[src/rtl/seg_pkg.sv]
// Shared constants for the seven-segment display multiplexer.
//   SEG_FONT  : 16-entry hex font, active-low, bit order {g,f,e,d,c,b,a}
//   SEG_BLANK : all segments off (active-low)
//   ANODE_OFF : all digit enables off (active-low), sliced to NUM_DIGITS by users
package seg_pkg;

    localparam int unsigned MAX_DIGITS = 16;

    localparam logic [6:0] SEG_BLANK = 7'b1111111;

    localparam logic [MAX_DIGITS-1:0] ANODE_OFF = {MAX_DIGITS{1'b1}};

    // Entry N is the glyph for nibble N; listed from F down to 0.
    localparam logic [15:0][6:0] SEG_FONT = {
        7'b0001110,  // F
        7'b0000110,  // E
        7'b0100001,  // d
        7'b1000110,  // C
        7'b0000011,  // b
        7'b0001000,  // A
        7'b0010000,  // 9
        7'b0000000,  // 8
        7'b1111000,  // 7
        7'b0000010,  // 6
        7'b0010010,  // 5
        7'b0011001,  // 4
        7'b0110000,  // 3
        7'b0100100,  // 2
        7'b1111001,  // 1
        7'b1000000   // 0
    };

endpackage

[src/rtl/seg_hex_decode.sv]
// Combinational hex-to-seven-segment decoder.
//   nibble : 4-bit hex value
//   seg    : active-low segments {g,f,e,d,c,b,a}
module seg_hex_decode
    import seg_pkg::*;
(
    input  logic [3:0] nibble,
    output logic [6:0] seg
);

    always_comb begin
        seg = SEG_FONT[nibble];
    end

endmodule

[src/rtl/seg_display_mux.sv]
// Time-multiplexed seven-segment display driver with frame-synchronous data
// update, leading-zero suppression and PWM brightness.
//   clk, rst   : system clock, asynchronous active-high reset
//   data_in    : hex nibbles, digit 0 in bits [3:0]
//   dp_in      : decimal-point request per digit (active-high)
//   load       : one-cycle strobe capturing data_in/dp_in
//   enable     : display on when 1
//   blank_lz   : suppress leading zeros when 1
//   brightness : PWM duty code; all ones = fully on, 0 = dark
//   segment    : active-low cathodes {g,f,e,d,c,b,a}
//   dp         : active-low decimal-point cathode
//   anode      : active-low one-hot digit enables
//   frame_done : one-cycle pulse when the digit index wraps to 0
module seg_display_mux
    import seg_pkg::*;
#(
    parameter int unsigned NUM_DIGITS = 8,
    parameter int unsigned CLK_HZ     = 100_000_000,
    parameter int unsigned DIGIT_HZ   = 1000,
    parameter int unsigned BRIGHT_W   = 4
) (
    input  logic                    clk,
    input  logic                    rst,
    input  logic [4*NUM_DIGITS-1:0] data_in,
    input  logic [NUM_DIGITS-1:0]   dp_in,
    input  logic                    load,
    input  logic                    enable,
    input  logic                    blank_lz,
    input  logic [BRIGHT_W-1:0]     brightness,
    output logic [6:0]              segment,
    output logic                    dp,
    output logic [NUM_DIGITS-1:0]   anode,
    output logic                    frame_done
);

    localparam int unsigned TICK_DIV = CLK_HZ / DIGIT_HZ;
    localparam int unsigned PRESC_W  = (TICK_DIV > 1) ? $clog2(TICK_DIV) : 1;
    localparam int unsigned IDX_W    = (NUM_DIGITS > 1) ? $clog2(NUM_DIGITS) : 1;

    localparam logic [PRESC_W-1:0]    PRESC_LAST = PRESC_W'(TICK_DIV - 1);
    localparam logic [IDX_W-1:0]      IDX_LAST   = IDX_W'(NUM_DIGITS - 1);
    localparam logic [NUM_DIGITS-1:0] AN_OFF     = ANODE_OFF[NUM_DIGITS-1:0];

    logic [PRESC_W-1:0]      presc;
    logic [IDX_W-1:0]        digit_idx;
    logic [BRIGHT_W-1:0]     pwm_cnt;
    logic [4*NUM_DIGITS-1:0] pend_data;
    logic [NUM_DIGITS-1:0]   pend_dp;
    logic                    pend_valid;
    logic [4*NUM_DIGITS-1:0] shadow_data;
    logic [NUM_DIGITS-1:0]   shadow_dp;

    logic             tick;
    logic             wrap;
    logic [3:0]       cur_nibble;
    logic             cur_dp;
    logic [6:0]       cur_font;
    logic [IDX_W-1:0] hi_nz;
    logic             blank_cur;
    logic             pwm_on;

    assign tick = (presc == PRESC_LAST);
    assign wrap = tick && (digit_idx == IDX_LAST);

    // Scan timebase, PWM counter and frame pulse.
    always_ff @(posedge clk or posedge rst) begin
        if (rst) begin
            presc      <= '0;
            digit_idx  <= '0;
            pwm_cnt    <= '0;
            frame_done <= 1'b0;
        end else begin
            presc      <= tick ? '0 : presc + 1'b1;
            pwm_cnt    <= pwm_cnt + 1'b1;
            frame_done <= wrap;
            if (tick) begin
                digit_idx <= wrap ? '0 : digit_idx + 1'b1;
            end
        end
    end

    // Double buffering: the shadow only changes at a frame wrap so one frame
    // never mixes two loads. A load landing on the wrap cycle goes straight
    // to the shadow instead of waiting a whole extra frame.
    always_ff @(posedge clk or posedge rst) begin
        if (rst) begin
            pend_data   <= '0;
            pend_dp     <= '0;
            pend_valid  <= 1'b0;
            shadow_data <= '0;
            shadow_dp   <= '0;
        end else begin
            if (load) begin
                pend_data <= data_in;
                pend_dp   <= dp_in;
            end
            if (wrap && load) begin
                shadow_data <= data_in;
                shadow_dp   <= dp_in;
                pend_valid  <= 1'b0;
            end else if (wrap && pend_valid) begin
                shadow_data <= pend_data;
                shadow_dp   <= pend_dp;
                pend_valid  <= 1'b0;
            end else if (load) begin
                pend_valid <= 1'b1;
            end
        end
    end

    seg_hex_decode u_hex_decode (
        .nibble (cur_nibble),
        .seg    (cur_font)
    );

    always_comb begin
        cur_nibble = shadow_data[{digit_idx, 2'b00} +: 4];
        cur_dp     = shadow_dp[digit_idx];
        // Index of the most significant nonzero nibble; 0 when all are zero,
        // which keeps digit 0 always visible.
        hi_nz = '0;
        for (int i = 0; i < NUM_DIGITS; i++) begin
            if (shadow_data[i*4 +: 4] != 4'h0) begin
                hi_nz = IDX_W'(i);
            end
        end
        blank_cur = blank_lz && (digit_idx > hi_nz) && !cur_dp;
        pwm_on    = (brightness == '1) || (brightness > pwm_cnt);
    end

    always_ff @(posedge clk or posedge rst) begin
        if (rst) begin
            segment <= SEG_BLANK;
            dp      <= 1'b1;
            anode   <= AN_OFF;
        end else if (!enable) begin
            segment <= SEG_BLANK;
            dp      <= 1'b1;
            anode   <= AN_OFF;
        end else begin
            segment <= blank_cur ? SEG_BLANK : cur_font;
            dp      <= blank_cur ? 1'b1 : ~cur_dp;
            anode   <= pwm_on ? ~(NUM_DIGITS'(1) << digit_idx) : AN_OFF;
        end
    end

endmodule

[config.mk]
export PLATFORM = ihp-sg13g2
export DESIGN_NAME = seg_display_mux
export DESIGN_NICKNAME = d
export VERILOG_FILES = /design/src/rtl/seg_pkg.sv /design/src/rtl/seg_hex_decode.sv /design/src/rtl/seg_display_mux.sv
export SDC_FILE = /design/constraint.sdc
export NUM_CORES = 1
export LEC_CHECK = 0
export ABC_AREA = 1
export ABC_CLOCK_PERIOD_IN_PS = 4400
export BUFFER_PORTS_ARGS = -buffer_cell sg13g2_buf_1
export CAP_MARGIN = 25
export CORE_MARGIN = 17
export CORE_UTILIZATION = 62
export DETAILED_ROUTE_END_ITERATION = 10
export GPL_TIMING_DRIVEN = 0
export PLACE_DENSITY = 0.85
export SYNTH_ARGS = -nofsm -noshare
export SYNTH_HDL_FRONTEND = slang
export SYNTH_SLANG_ARGS = --single-unit
[constraint.sdc]
create_clock -name clk -period 4.4 [get_ports clk]
set_input_delay 0.88 -clock clk [delete_from_list [all_inputs] [get_ports clk]]
set_output_delay 0.88 -clock clk [all_outputs]
set_load 0.02 [all_outputs]
==> metrics list, run 1 <==
* Synth cell types: 29
- Total leakage power: 310.4 nW
- CTS placed an instance of buf_4 at the clock tree root.
- For this run, the register share of the synthesized area comes to 0.6017.
- Detailed-routing iteration count for the pre-antenna-repair pass: 4
- Of the total power, the share spent switching nets is 0.1584.
* Antenna violations before repair: 0
* Peak clock frequency supported by timing: 477.1 MHz
- For this run, the leading register cell type out of synthesis is dfrbpq_1.
- Number of buffers added on ports: 64
* Sequential power share: 0.614
* Dpl hpwl: 13.69 mm
- Post-Synthesis Mean Instance Area: 18.43 um2
* Pin count of the biggest net entering global routing: 17
- N_diodes: 0
* Die Outline Area: 25790 um2
- Combinational Power Share: 0.042
* Tap cells: 0
* Mean number of vias per cell: 6.331
- Metal3 Routed Length: 7.566 mm
* Top-count cell post-synth: dfrbpq_1
- Together, buffers and inverters on the worst path number 4.
- The area growth from synthesis to layout is 16.47%.
- The first global-routing pass estimated 29.27 mm of wire.
- In this run, post-CTS repair resized a total of 0 instances.
- The cell area that synthesis handed to floorplanning was 9934 um2.
* Final design area excluding fillers: 11570 um2
- Class of the tightest hold or removal check: reg -> reg
- Max-fanout violation count: 1
* Number of endpoints failing setup at the final stage: 0
* Final RePlAce weighted congestion: 0.5066
- Number of levels the H-tree was split into: 5
- Post-synthesis sequential element count: 122
- Total overflow reported by the global router: 0
* Topmost layer with routed signal wires: Metal5
- For the worst-skew pair, the clock arrives at the later sink with an insertion delay of 0.43 ns.
* Period Utilization, post-route: 0.4763
* Detailed-routing wirelength on Metal2: 9.894 mm
- Of the total power, the clock network draws 0.344.
- The number of endpoints with negative hold slack in the final report was 0.
* Area share of the leading cell type in the synthesized netlist: 0.6017
* Sort of element at the start of the critical path: register
- Of the cells placed in the final design, the portion with a size suffix greater than 1 is 0.09900.
* Core Region: 15270 um2
* Critical Path Sink Type: register
* Average detailed-routed wire length per instance: 26.66 um
* Worst Path Required: 4.70 ns
* Worst path arrival time: 2.39 ns
- Initial Utilization: 0.6505
- Cell area after placement: 10680 um2
- The internal portion of the total power is 2.126 mW.
- The number of pins with negative max-slew slack in the final report is 0.
- The setup path with the least slack is of type reg -> reg.
* Clock period minus worst slack: 2.096 ns
- Maxcap violations: 0
* Final Routed Wirelength: 18.59 mm
* Wire length on Metal4: 1.110 mm
- Largest fanout on the critical path: 8
- For this run, the total global-route usage over all layers was measured as 0.09828.
* Unrepaired setup endpoints after global routing: false
- For this design the total switching power over the nets is 400.2 uW.
- The worst pin sits at a relative slew slack of 0.8886.
- In this design, the stage delay of the slowest critical-path cell is 0.26 ns.
- Vias after detailed routing: 4413
- Maximum vdd drop: 4294 uV
- Walking the worst path, the cells encountered are nand2_2 -> nor3_2 -> nand3_1 -> nand3b_1 -> nor2_2 -> nand2_1 -> buf_4 -> buf_1 -> buf_8 -> buf_1 -> o21ai_1 -> o21ai_1.
* Hold bufs inserted after CTS: 0
- Setup repair bufs after CTS: 0
- Clock tree from TritonCTS: built
* Count of pins on the block boundary: 66
- Maximum clock path buffer count: 3
- Post-Synthesis Net Count: 588
* Cell types occupying the most area after synthesis: dfrbpq_1 60%, mux2_1 9.5%, nand2_1 5.0%, inv_1 4.2%, o21ai_1 4.1%
- The number of global-route vias before repair was 4581.
- In the final timing run, aggregate negative setup slack is 0 ns.
- Die X-Extent: 160.6 um
* Cell family contributing the most delay on the critical path: simple AND/OR/NAND/NOR gates
* Total of warnings raised by yosys: 1
* Transition at the pin with the smallest max-transition slack: 0.2794 ns
- The commonest cells after synthesis are 122 x dfrbpq_1, 76 x inv_1, 69 x nand2_1.
- Net count of the finished layout: 742
- First-iteration detailed-routing DRC count: 283
- Clock tree synthesis inserted a total of 49 buffers.
* Fin Clk Skew: 0.008908 ns
- The run finished, with violations left.
* Post-route worst hold slack: 0.2601 ns
- Clock net sink count: 122
- Cell taking the most area after synthesis: dfrbpq_1
- In the routed design, unresolved DRC markers number 0.
- Synthesized netlist cell count: 539
- In this run the remaining antenna-violating nets after routing total 0.
- Standard-cell row count: 32
* Height of the die: 160.6 um
- Slowest cell on the critical path: nand3_1
- Power spread over the standard cell area amounts to 218.4 nW/um2.
* Failing checks: max-fanout violations
* Clock Pin Slew Worst Setup and Hold Paths: 0.04 ns
[power groups by stage]
stage | Sequential (mW) | Combinational [mW] | Clock, mW
floorplan | 1.57 | 0.0683 | 0
global route | 1.55 | 0.119 | 0.925
global placement | 1.57 | 0.0950 | 0
detailed placement | 1.56 | 0.106 | 0
finish | 1.55 | 0.107 | 0.868
CTS | 1.55 | 0.108 | 0.864
[per-stage QoR]
step / util / cells / total power [mW] / setup slack [ns]
after floorplan: - / 539 / 1.636 / 1.223
after global placement: 0.6810 / 603 / 1.670 / 0.5671
after detailed placement: 0.6995 / 642 / 1.671 / 2.261
after CTS: 0.7577 / 697 / 2.522 / 2.309
after global routing: 0.7577 / 697 / 2.597 / 2.129
final: 0.7577 / 697 / 2.526 / 2.304
[cell type report]
cell class	count	area (um2)
Sequential cell	122	5977
Clock buffer	49	856.4
Clock inverter	6	32.66
Multi-Input combinational cell	319	3331
Inverter	77	420.9
Timing Repair Buffer	103	747.5
Buffer	21	205.0
Fill cell	604	3700
[cell usage in the layout, fill, tap and decap left out, drive strengths merged]
| cell type | instances |
|---|---|
| a21oi | 17 |
| a221oi | 4 |
| a22oi | 16 |
| and2 | 2 |
| and3 | 1 |
| buf | 173 |
| dfrbpq | 122 |
| inv | 83 |
| mux2 | 52 |
| nand2 | 70 |
| nand2b | 3 |
| nand3 | 15 |
| nand3b | 3 |
| nand4 | 3 |
| nor2 | 51 |
| nor2b | 4 |
| nor3 | 18 |
| nor4 | 5 |
| o21ai | 45 |
| or4 | 1 |
| xnor2 | 7 |
| xor2 | 2 |
[sequential cells by signal (all words and copies together), names as in the netlist, 4 cells and up]
signal	count
anode	8
presc	17
pend_data	32
shadow_data	32
pend_dp	8
pwm_cnt	4
segment	7
shadow_dp	8
[path summary, 6_finish.rpt]
check                           startpoint  slack (ns)  cells past startpoint              end
worst min-delay path            pwm_cnt[0]        0.26                      1       pwm_cnt[0]
worst max-delay path              presc[0]        2.30                     12  shadow_data[30]
min in group asynchronous              rst        0.96                      4  shadow_data[31]
max in group asynchronous              rst        2.72                      7       pwm_cnt[1]
worst max register to register    presc[0]        2.30                     12  shadow_data[30]
worst min register to register  pwm_cnt[0]        0.26                      1       pwm_cnt[0]
[kinds of logic (layout without fill, tap and decap cells)]
family	count (synthesis)	count (layout)	share of synthesized area
DFF	122	122	0.6017
buffers and inverters	98	256	0.06302
muxes	52	52	0.09498
xor gates and xnor gates	9	9	0.01315
AOI/OAI and AO/OA	82	82	0.07994
and+or+nand+nor	176	176	0.1472
[worst register-to-register path, stage delays in order (launching register included)]
cell and delay, ns:
dfrbpq_1 0.22, nand2_2 0.09, nor3_2 0.24, nand3_1 0.26, nand3b_1 0.23, nor2_2 0.09, nand2_1 0.07, buf_4 0.10
buf_1 0.16, buf_8 0.12, buf_1 0.14, o21ai_1 0.15, o21ai_1 0.08
[metal layers]
| metal | up-vias | global-route usage |
|---|---|---|
| Metal4 | 6 | 0.007164 |
| Metal1 | 2203 | - |
| Metal5 | - | 0 |
| Metal2 | 2040 | 0.2602 |
| Metal3 | 164 | 0.1407 |
Power figures use the tool's default switching activity.
==> run 2: changes to the inputs <==
--- a/config.mk
+++ b/config.mk
@@ -5,15 +5,15 @@
 export SDC_FILE = /design/constraint.sdc
 export NUM_CORES = 1
 export LEC_CHECK = 0
-export ABC_AREA = 1
-export ABC_CLOCK_PERIOD_IN_PS = 4400
+export ABC_AREA = 0
+export ABC_CLOCK_PERIOD_IN_PS = 2000
 export BUFFER_PORTS_ARGS = -buffer_cell sg13g2_buf_1
 export CAP_MARGIN = 25
 export CORE_MARGIN = 17
-export CORE_UTILIZATION = 62
+export CORE_UTILIZATION = 58
 export DETAILED_ROUTE_END_ITERATION = 10
 export GPL_TIMING_DRIVEN = 0
-export PLACE_DENSITY = 0.85
+export PLACE_DENSITY = 0.8
 export SYNTH_ARGS = -nofsm -noshare
 export SYNTH_HDL_FRONTEND = slang
 export SYNTH_SLANG_ARGS = --single-unit
==> constraint.sdc (replaced) <==
create_clock -name clk -period 2 [get_ports clk]
set_input_delay 0.4 -clock clk [delete_from_list [all_inputs] [get_ports clk]]
set_output_delay 0.4 -clock clk [all_outputs]
set_load 0.02 [all_outputs]
==> run 2 against run 1 <==
Clock-buffer cell count unchanged. Register-to-register slack worse by 2.1 ns. The flow still finishes with violations (max-fanout violations). Global-route usage is 1.2 points lower. Routed wire length shrank 12%. Worst hold slack got worse by 0.079 ns. Largest cell class unchanged. Fmax is 16% higher.
==> metrics list, run 2 <==
- Outcome: finished with violations
* Failing checks: max-fanout violations
- The final net count is 628 (-15%).
* Setup slack of the most critical reg-to-reg path: 0.20 ns (-2.11 ns)
* GRT Overall Usage: 0.08595 (-0.01234)
* First-iteration detailed-routing DRC count: 215 (-24%)
* Synthesized-area fraction occupied by ao, oa, aoi and oai cells: 0.03226 (-0.04768)
- Clock period minus worst slack: 1.804 ns (-0.2918 ns)
* Global Route Metal2 Usage: 0.2183 (-0.04187)
* Dominant combinational cell family by area after synthesis: multiplexers
* Top-count cell post-synth: dfrbpq_1
* Hold Violations, Final: 0 (unchanged)
* Number of endpoints failing setup at the final stage: 0 (unchanged)
- The instance count along the most critical hold path is 2 (+1).
- The data required time of the worst path is 2.30 ns (-2.40 ns).
- Share of layout cells above drive strength 1: 0.1201 (+0.02107)
* Metal4 Resource Use GR: 0 (-0.007164)
* Synth cell types: 33 (+14%)
* Share of synthesized area occupied by flip-flops and latches: 0.5972 (-0.004504)
- Area share of the leading cell type in the synthesized netlist: 0.5972 (-0.004504)
* Resized Gates After CTS: 0 (unchanged)
- Largest regs: pend_data: 32 flops, shadow_data: 32 flops, presc: 17 flops
- Peak clock frequency supported by timing: 554.3 MHz (+16%)
- Place WS: 0.2184 ns (-2.043 ns)
- Pin count of the biggest net entering global routing: 17 (unchanged)
- Area Growth Syn to Fin: 16.23%
- Unrepaired setup endpoints after global routing: false
- The vertical die dimension was 165.4 um (+3.0%).
- Kind of critical path: reg -> reg
- The max-fanout violation count came to 1 (unchanged).
- Num CTS Buffers: 49 (unchanged)
* Number of levels the H-tree was split into: 5 (unchanged)
* Leading cell types in the layout, fill and taps excluded: 122 x dfrbpq_1, 112 x buf_1, 97 x mux2_1
* Worst flop-to-flop path endpoint: shadow_data[26]
* Netlist area before placement: 10010 um2 (+0.75%)
- The DRC violation count after routing came to 0 (unchanged).
* Period Utilization, post-route: 0.9020 (+0.4257)
* Insertion delay of the later-clocked pin in the worst-skew pair: 0.42 ns (about the same)
- The total via count in the routed design came to 3678 (-17%).
- The setup clock skew after layout is 0.006703 ns (-0.002205 ns).
- Largest fanout on the critical path: 8 (unchanged)
- The core outline area is 16840 um2 (+10%).
- Maximum clock path buffer count: 3 (unchanged)
* Sort of element at the start of the critical path: register
* Total overflow reported by the global router: 0 (unchanged)
- Average detailed-routed wire length per instance: 28.00 um (+5.0%)
- Clock root buffer: buf_4
- Of all cell types, the one taking the most synthesized area is dfrbpq_1.
- PnR worst setup slack: 0.1960 ns (-2.108 ns)
- Final Routed Wirelength: 16.33 mm (-12%)
* Maxcap violations: 0 (unchanged)
- The number of global-route vias before repair was 4037 (-12%).
- Detailed-routing iteration count for the pre-antenna-repair pass: 4 (unchanged)
- Most used standard cells in the synthesized netlist: 122 x dfrbpq_1, 97 x mux2_1, 31 x inv_1
- The XOR/XNOR share of the synthesized area came to 0.03191 (+0.01876).
- Transition at the pin with the smallest max-transition slack: 0.2486 ns (-0.03085 ns)
* Post-Synthesis Net Count: 476 (-19%)
* Total leakage power: 404.3 nW (+30%)
- The x dimension of the die is 165.4 um (+3.0%).
- The multiplexer share of the synthesized area is 0.1987 (+0.1037).
- Worst-case headroom to the max-slew limit: 0.9009 (+0.01230)
* Post-synthesis simple-gate area fraction: 0.08575 (-0.06147)
* Clock tree from TritonCTS: built
- The number of hold buffers added after cts was 0 (unchanged).
* Synthesized netlist cell count: 427 (-21%)
* Antenna violations before repair: 0 (unchanged)
- Mean number of vias per cell: 6.309 (-0.36%)
- Setup repair bufs after CTS: 0 (unchanged)
* Most frequent standard cell in the layout excluding fill and tap cells: dfrbpq_1
* Wire length of the first global-routing pass: 26.56 mm (-9.3%)
- Die Outline Area: 27340 um2 (+6.0%)
* Post-Synthesis Mean Instance Area: 23.44 um2 (+27%)
- Clock net sink count: 122 (unchanged)
* Number of buffers added on ports: 64 (unchanged)
- The count of warnings emitted by yosys is 1 (unchanged).
- Layer carrying the most global-route usage: Metal2
- The clock slew at the register clock pins of the worst setup and hold paths is 0.04 ns (about the same).
* Worst hold start: dp_in[3]
* N_diodes: 0 (unchanged)
* Number of slew-limit violations in the final report: 0 (unchanged)
- The Metal3 track demand over resource was 0.1348 (-0.005976).
- The total power came to 5.441 mW (+120%).
- The min-delay analysis places its worst path in the category in -> reg.
- Final RePlAce weighted congestion: 0.4904 (-3.2%)
- The power per cell area came to 467.8 nW/um2 (+110%).
* Endpoint of the worst hold path: pend_dp[3]
- The startpoint identified for the worst register-to-register timing path is digit_idx[1].
- The post-synthesis register bit count came to 122 (unchanged).
- Worst path arrival time: 2.10 ns (-0.29 ns)
- Initial Utilization: 0.5943 (-0.05628)
* Critical Path Sink Type: register
- Standard-cell row count: 34 (+6.3%)
- The worst reg-to-reg path cell count came to 10 (-2).
* Count of fill cells added during filler insertion: 742 (+23%)
* Maximum vdd drop: 10050 uV (+130%)
- Among all flip-flop cells after synthesis, the most frequent one is dfrbpq_1.
* Tap cells: 0 (unchanged)
* Dpl hpwl: 12.21 mm (-11%)
* Count of pins on the block boundary: 66 (unchanged)
- The remaining antenna violation count was 0 (unchanged).
* Cell types occupying the most area after synthesis: dfrbpq_1 60%, mux2_1 18%, xnor2_1 2.3%, mux4_1 2.3%, buf_8 1.9%
==> run 2: changes by cell type after synthesis, sizes merged, moves of 8 or more <==
cell    change
nor3       -13
xnor2       +9
nand2      -54
nor4       +10
nor2       -39
nand2b      +8
mux2       +45
o21ai      -39
a22oi      -14
a21oi       -8
inv        -45
==> run 2: per-layer routing <==
layer	routed length (um)	part of all wire
Metal2	8781	0.54
Metal3	7081	0.43
Metal5	0	0
Metal4	462	0.028
==> run 2: kinds of logic after synthesis <==
| family | after synthesis |
|---|---|
| xor gates and xnor gates | 22 |
| DFF | 122 |
| buffers and inverters | 60 |
| muxes | 103 |
| and+or+nand+nor | 91 |
| AOI/OAI and AO/OA | 29 |
==> run 2: power breakdown <==
group	total (mW)	switching, mW	internal (mW)
logic	0.174	0.0954	0.0782
clock network	1.90	0.704	1.19
registers	3.37	0.0142	3.36
total	5.44	0.814	4.63
==> run 2: layout make-up <==
type	instances	area, um2	share of cell area
clock buffer	49	856.4	0.07362
inverter	32	177.8	0.01529
buffer	28	366.5	0.03151
clock inverter	6	32.66	0.002808
multi-input combinational	245	3489	0.3000
timing repair buffer	101	733.0	0.06302
sequential	122	5977	0.5138
==> run 2: worst max-delay path: stages (launching register included) <==
cell and delay [ns]:
dfrbpq_1 0.19, buf_8 0.10, buf_8 0.08, buf_1 0.21, nand2_1 0.22, inv_1 0.12
nand4_1 0.13, buf_2 0.17, buf_8 0.11, buf_1 0.18, mux2_1 0.18
==> run 2: how the worst max path moves through the flow <==
stage                     slack (ns)  cells past startpoint         endpoint         start
after detailed placement        0.22                     10  shadow_data[26]  digit_idx[1]
after global routing            0.05                     10  shadow_data[26]  digit_idx[1]
after CTS                       0.19                     10  shadow_data[26]  digit_idx[1]
final                           0.20                     10  shadow_data[26]  digit_idx[1]
after floorplan                 0.32                      1         anode[0]           rst
after global placement         -0.07                      2       pwm_cnt[3]           rst
==> run 2: through the flow <==
| step | cell area, um2 | cells | setup TNS (ns) | utilization | hold slack (ns) |
|---|---|---|---|---|---|
| after floorplan | 10010 | 427 | 0 | - | 0.2604 |
| after global placement | 10470 | 491 | -5.230 | 0.6220 | 0.2733 |
| after detailed placement | 10740 | 528 | 0 | 0.6379 | 0.2755 |
| after CTS | 11630 | 583 | 0 | 0.6907 | 0.1698 |
| after global routing | 11630 | 583 | 0 | 0.6907 | 0.1569 |
| final | 11630 | 583 | 0 | 0.6907 | 0.1814 |
==> run 3: changes to the inputs <==
--- a/config.mk
+++ b/config.mk
@@ -13,7 +13,7 @@
 export CORE_UTILIZATION = 58
 export DETAILED_ROUTE_END_ITERATION = 10
 export GPL_TIMING_DRIVEN = 0
-export PLACE_DENSITY = 0.8
+export PLACE_DENSITY = 0.82
 export SYNTH_ARGS = -nofsm -noshare
 export SYNTH_HDL_FRONTEND = slang
 export SYNTH_SLANG_ARGS = --single-unit
==> run 3 against run 2 <==
Global-route usage grew 0.27 points. Sequential power hardly changed. Register-to-register slack worse by 0.03 ns. Design area is the same. Critical path depth unchanged. The flow still finishes with violations (max-fanout violations). Routed wire length is 2.7% higher. Via count rose by 2.5%.
==> metrics list, run 3 (synthesis gave the netlist of run 2 again) <==
- Number of nets with antenna violations after detailed routing: 0 (unchanged)
- First-iteration detailed-routing DRC count: 214 (-0.47%)
- The detail-routed via count per cell was 6.465 (+2.5%).
- The clock slew at the register clock pins of the worst setup and hold paths was 0.04 ns (about the same).
- Initial Utilization: 0.5943 (unchanged)
* Core Region: 16840 um2 (unchanged)
- The instance count along the most critical hold path is 2 (unchanged).
* Hold Violations, Final: 0 (unchanged)
- Resized Gates After CTS: 0 (unchanged)
- The Metal2 layer wirelength in the final routing came to 8.624 mm (-1.8%).
- The placed cell area was 10740 um2 (unchanged).
* Period Utilization, post-route: 0.9158 (+0.01383)
* Final Routed Wirelength: 16.76 mm (+2.7%)
* Largest regs: pend_data: 32 flops, shadow_data: 32 flops, presc: 17 flops
- The endpoint identified for the worst register-to-register timing path is shadow_data[17].
* Clock root buffer: buf_4
* Worst-case headroom to the max-slew limit: 0.8947 (-0.006203)
- Slowest cell on the critical path: nand2_1
* Die X-Extent: 165.4 um (unchanged)
- Sum Neg Setup Slack: 0 ns (unchanged)
* Average detailed-routed wire length per instance: 28.74 um (+2.7%)
* Worst reg2reg startpoint: digit_idx[1]
- Grouping stages by cell kind, the critical path spends the most delay in buffers and inverters.
* Worst path arrival time: 2.13 ns (+0.03 ns)
* Hold bufs inserted after CTS: 0 (unchanged)
* Worst stage delay on the critical path: 0.24 ns (+0.02 ns)
- The wire length on Metal3 came to 7.335 mm (+3.6%).
* Outcome: finished with violations
* N_diodes: 0 (unchanged)
* Height of the die: 165.4 um (unchanged)
* Post-route worst hold slack: 0.1835 ns (+0.002061 ns)
* Fin Clk Skew: 0.01031 ns (+0.003606 ns)
- The transition time at the pin with the least slew margin was 0.2642 ns (+0.01555 ns).
- Setup repair after global routing left no endpoint under its margin.
- Maxcap violations: 0 (unchanged)
* Die Outline Area: 27340 um2 (unchanged)
* Most frequent standard cell in the layout excluding fill and tap cells: dfrbpq_1
- The startpoint identified for the worst hold timing path is data_in[9].
- Maximum vdd drop: 4448 uV (-56%)
- Vias in the first global route: 4107 (+1.7%)
- Wire length of the first global-routing pass: 27.28 mm (+2.7%)
- The remaining global-route overflow was 0 (unchanged).
- Cell repeated most along the worst path: buf_8
- Dpl hpwl: 12.18 mm (-0.21%)
- The number of buffer and inverter stages on the critical path came to 7 (unchanged).
- The layout cell share with drive strength beyond 1 came to 0.1201 (unchanged).
* Maximum clock path buffer count: 3 (unchanged)
- The worst setup path is of the reg -> reg kind.
- The number of buffers inserted by port buffering came to 64 (unchanged).
- Antenna violations before repair: 0 (unchanged)
- The total power came to 5.454 mW (+0.24%).
* Max-fanout violation count: 1 (unchanged)
- Peak clock frequency supported by timing: 546.0 MHz (-1.5%)
- FF-to-FF path depth: 10 (unchanged)
* Total leakage power: 412.2 nW (+2.0%)
* Setup slack of the most critical reg-to-reg path: 0.17 ns (-0.03 ns)
* Sort of element at the start of the critical path: register
- Number of endpoints failing setup at the final stage: 0 (unchanged)
- Leading cell types in the layout, fill and taps excluded: 122 x dfrbpq_1, 112 x buf_1, 97 x mux2_1
- Final RePlAce weighted congestion: 0.5041 (+2.8%)
- Largest fanout on the critical path: 8 (unchanged)
- The shortest period the worst path allows came to 1.832 ns (+0.02767 ns).
- The synthesis-to-finish area growth was 16.23% (unchanged).
* Clock tree from TritonCTS: built
- The number of buffers added for setup after CTS is 0 (unchanged).
* Count of pins on the block boundary: 66 (unchanged)
- Pin count of the biggest net entering global routing: 17 (unchanged)
- The number of pins with negative max-slew slack in the final report is 0 (unchanged).
* Critical Path Sink Type: register
- The checks that failed: max-fanout violations.
* Wire length on Metal4: 791 um (+71%)
- The power per cell area is 468.9 nW/um2 (+0.24%).
* Drt drc: 0 (unchanged)
* Class of the tightest hold or removal check: in -> reg
- The data required time of the worst path came to 2.30 ns (about the same).
- The final cell area excluding filler cells came to 11630 um2 (unchanged).
- Insertion delay of the later-clocked pin in the worst-skew pair: 0.43 ns (about the same)
- The worst hold path terminates at pend_data[9].
- Tap cells: 0 (unchanged)
- Detailed-routing iteration count for the pre-antenna-repair pass: 4 (unchanged)
* Count of fill cells added during filler insertion: 709 (-4.4%)
- The end-of-flow core utilization came to 0.6907 (unchanged).
- Vias after detailed routing: 3769 (+2.5%)
* Cell chain of the critical path: buf_8 -> buf_8 -> buf_1 -> nand2_1 -> inv_1 -> nand4_1 -> buf_2 -> buf_8 -> buf_1 -> mux2_1
* Num CTS Buffers: 49 (unchanged)
* Number of levels the H-tree was split into: 5 (unchanged)
- The aggregate global-route resource usage is 0.08868 (+0.002732).
- Standard-cell row count: 34 (unchanged)
- The number of clock sinks seen by CTS came to 122 (unchanged).
- Net count of the finished layout: 628 (unchanged)
==> run 3: cell counts in the layout (fill, tap and decap cells not counted) <==
Identical to the previous run, type by type.
==> run 3: metrics by stage <==
stage          worst slack, ns  instances
6_report                0.1684        583
4_1_cts                 0.1565        583
3_3_place_gp          -0.06344        491
5_1_grt                0.03677        583
3_5_place_dp            0.2245        528
2_1_floorplan           0.3219        427
==> run 3: report_power, final <==
group	switching, mW	internal, mW
Combinational	0.0959	0.0782
Clock	0.716	1.19
Sequential	0.0145	3.35
Total	0.827	4.63
==> run 3: how the worst max path moves through the flow <==
| stage | from | to | cells past startpoint |
|---|---|---|---|
| 4_1_cts | digit_idx[1] | shadow_data[17] | 10 |
| 3_5_place_dp | digit_idx[1] | shadow_data[17] | 10 |
| 2_1_floorplan | rst | anode[0] | 1 |
| 6_report | digit_idx[1] | shadow_data[17] | 10 |
| 3_3_place_gp | rst | segment[3] | 2 |
| 5_1_grt | digit_idx[1] | shadow_data[17] | 10 |
==> run 3: layer usage <==
layer / track usage / part of all wire / vias to the layer above
Metal1: - / - / 1904
Metal2: 0.2267 / 0.51 / 1740
Metal3: 0.1367 / 0.44 / 123
Metal4: 0.001517 / 0.047 / 2
Metal5: 0 / 0.00036 / -
==> run 3: final cells by class <==
class                           instances  area [um2]  area share
Sequential cell                       122        5977      0.5138
Multi-Input combinational cell        245        3489      0.3000
Clock buffer                           49       856.4     0.07362
Timing Repair Buffer                  101       733.0     0.06302
Buffer                                 28       366.5     0.03151
Inverter                               32       177.8     0.01529
Clock inverter                          6       32.66    0.002808
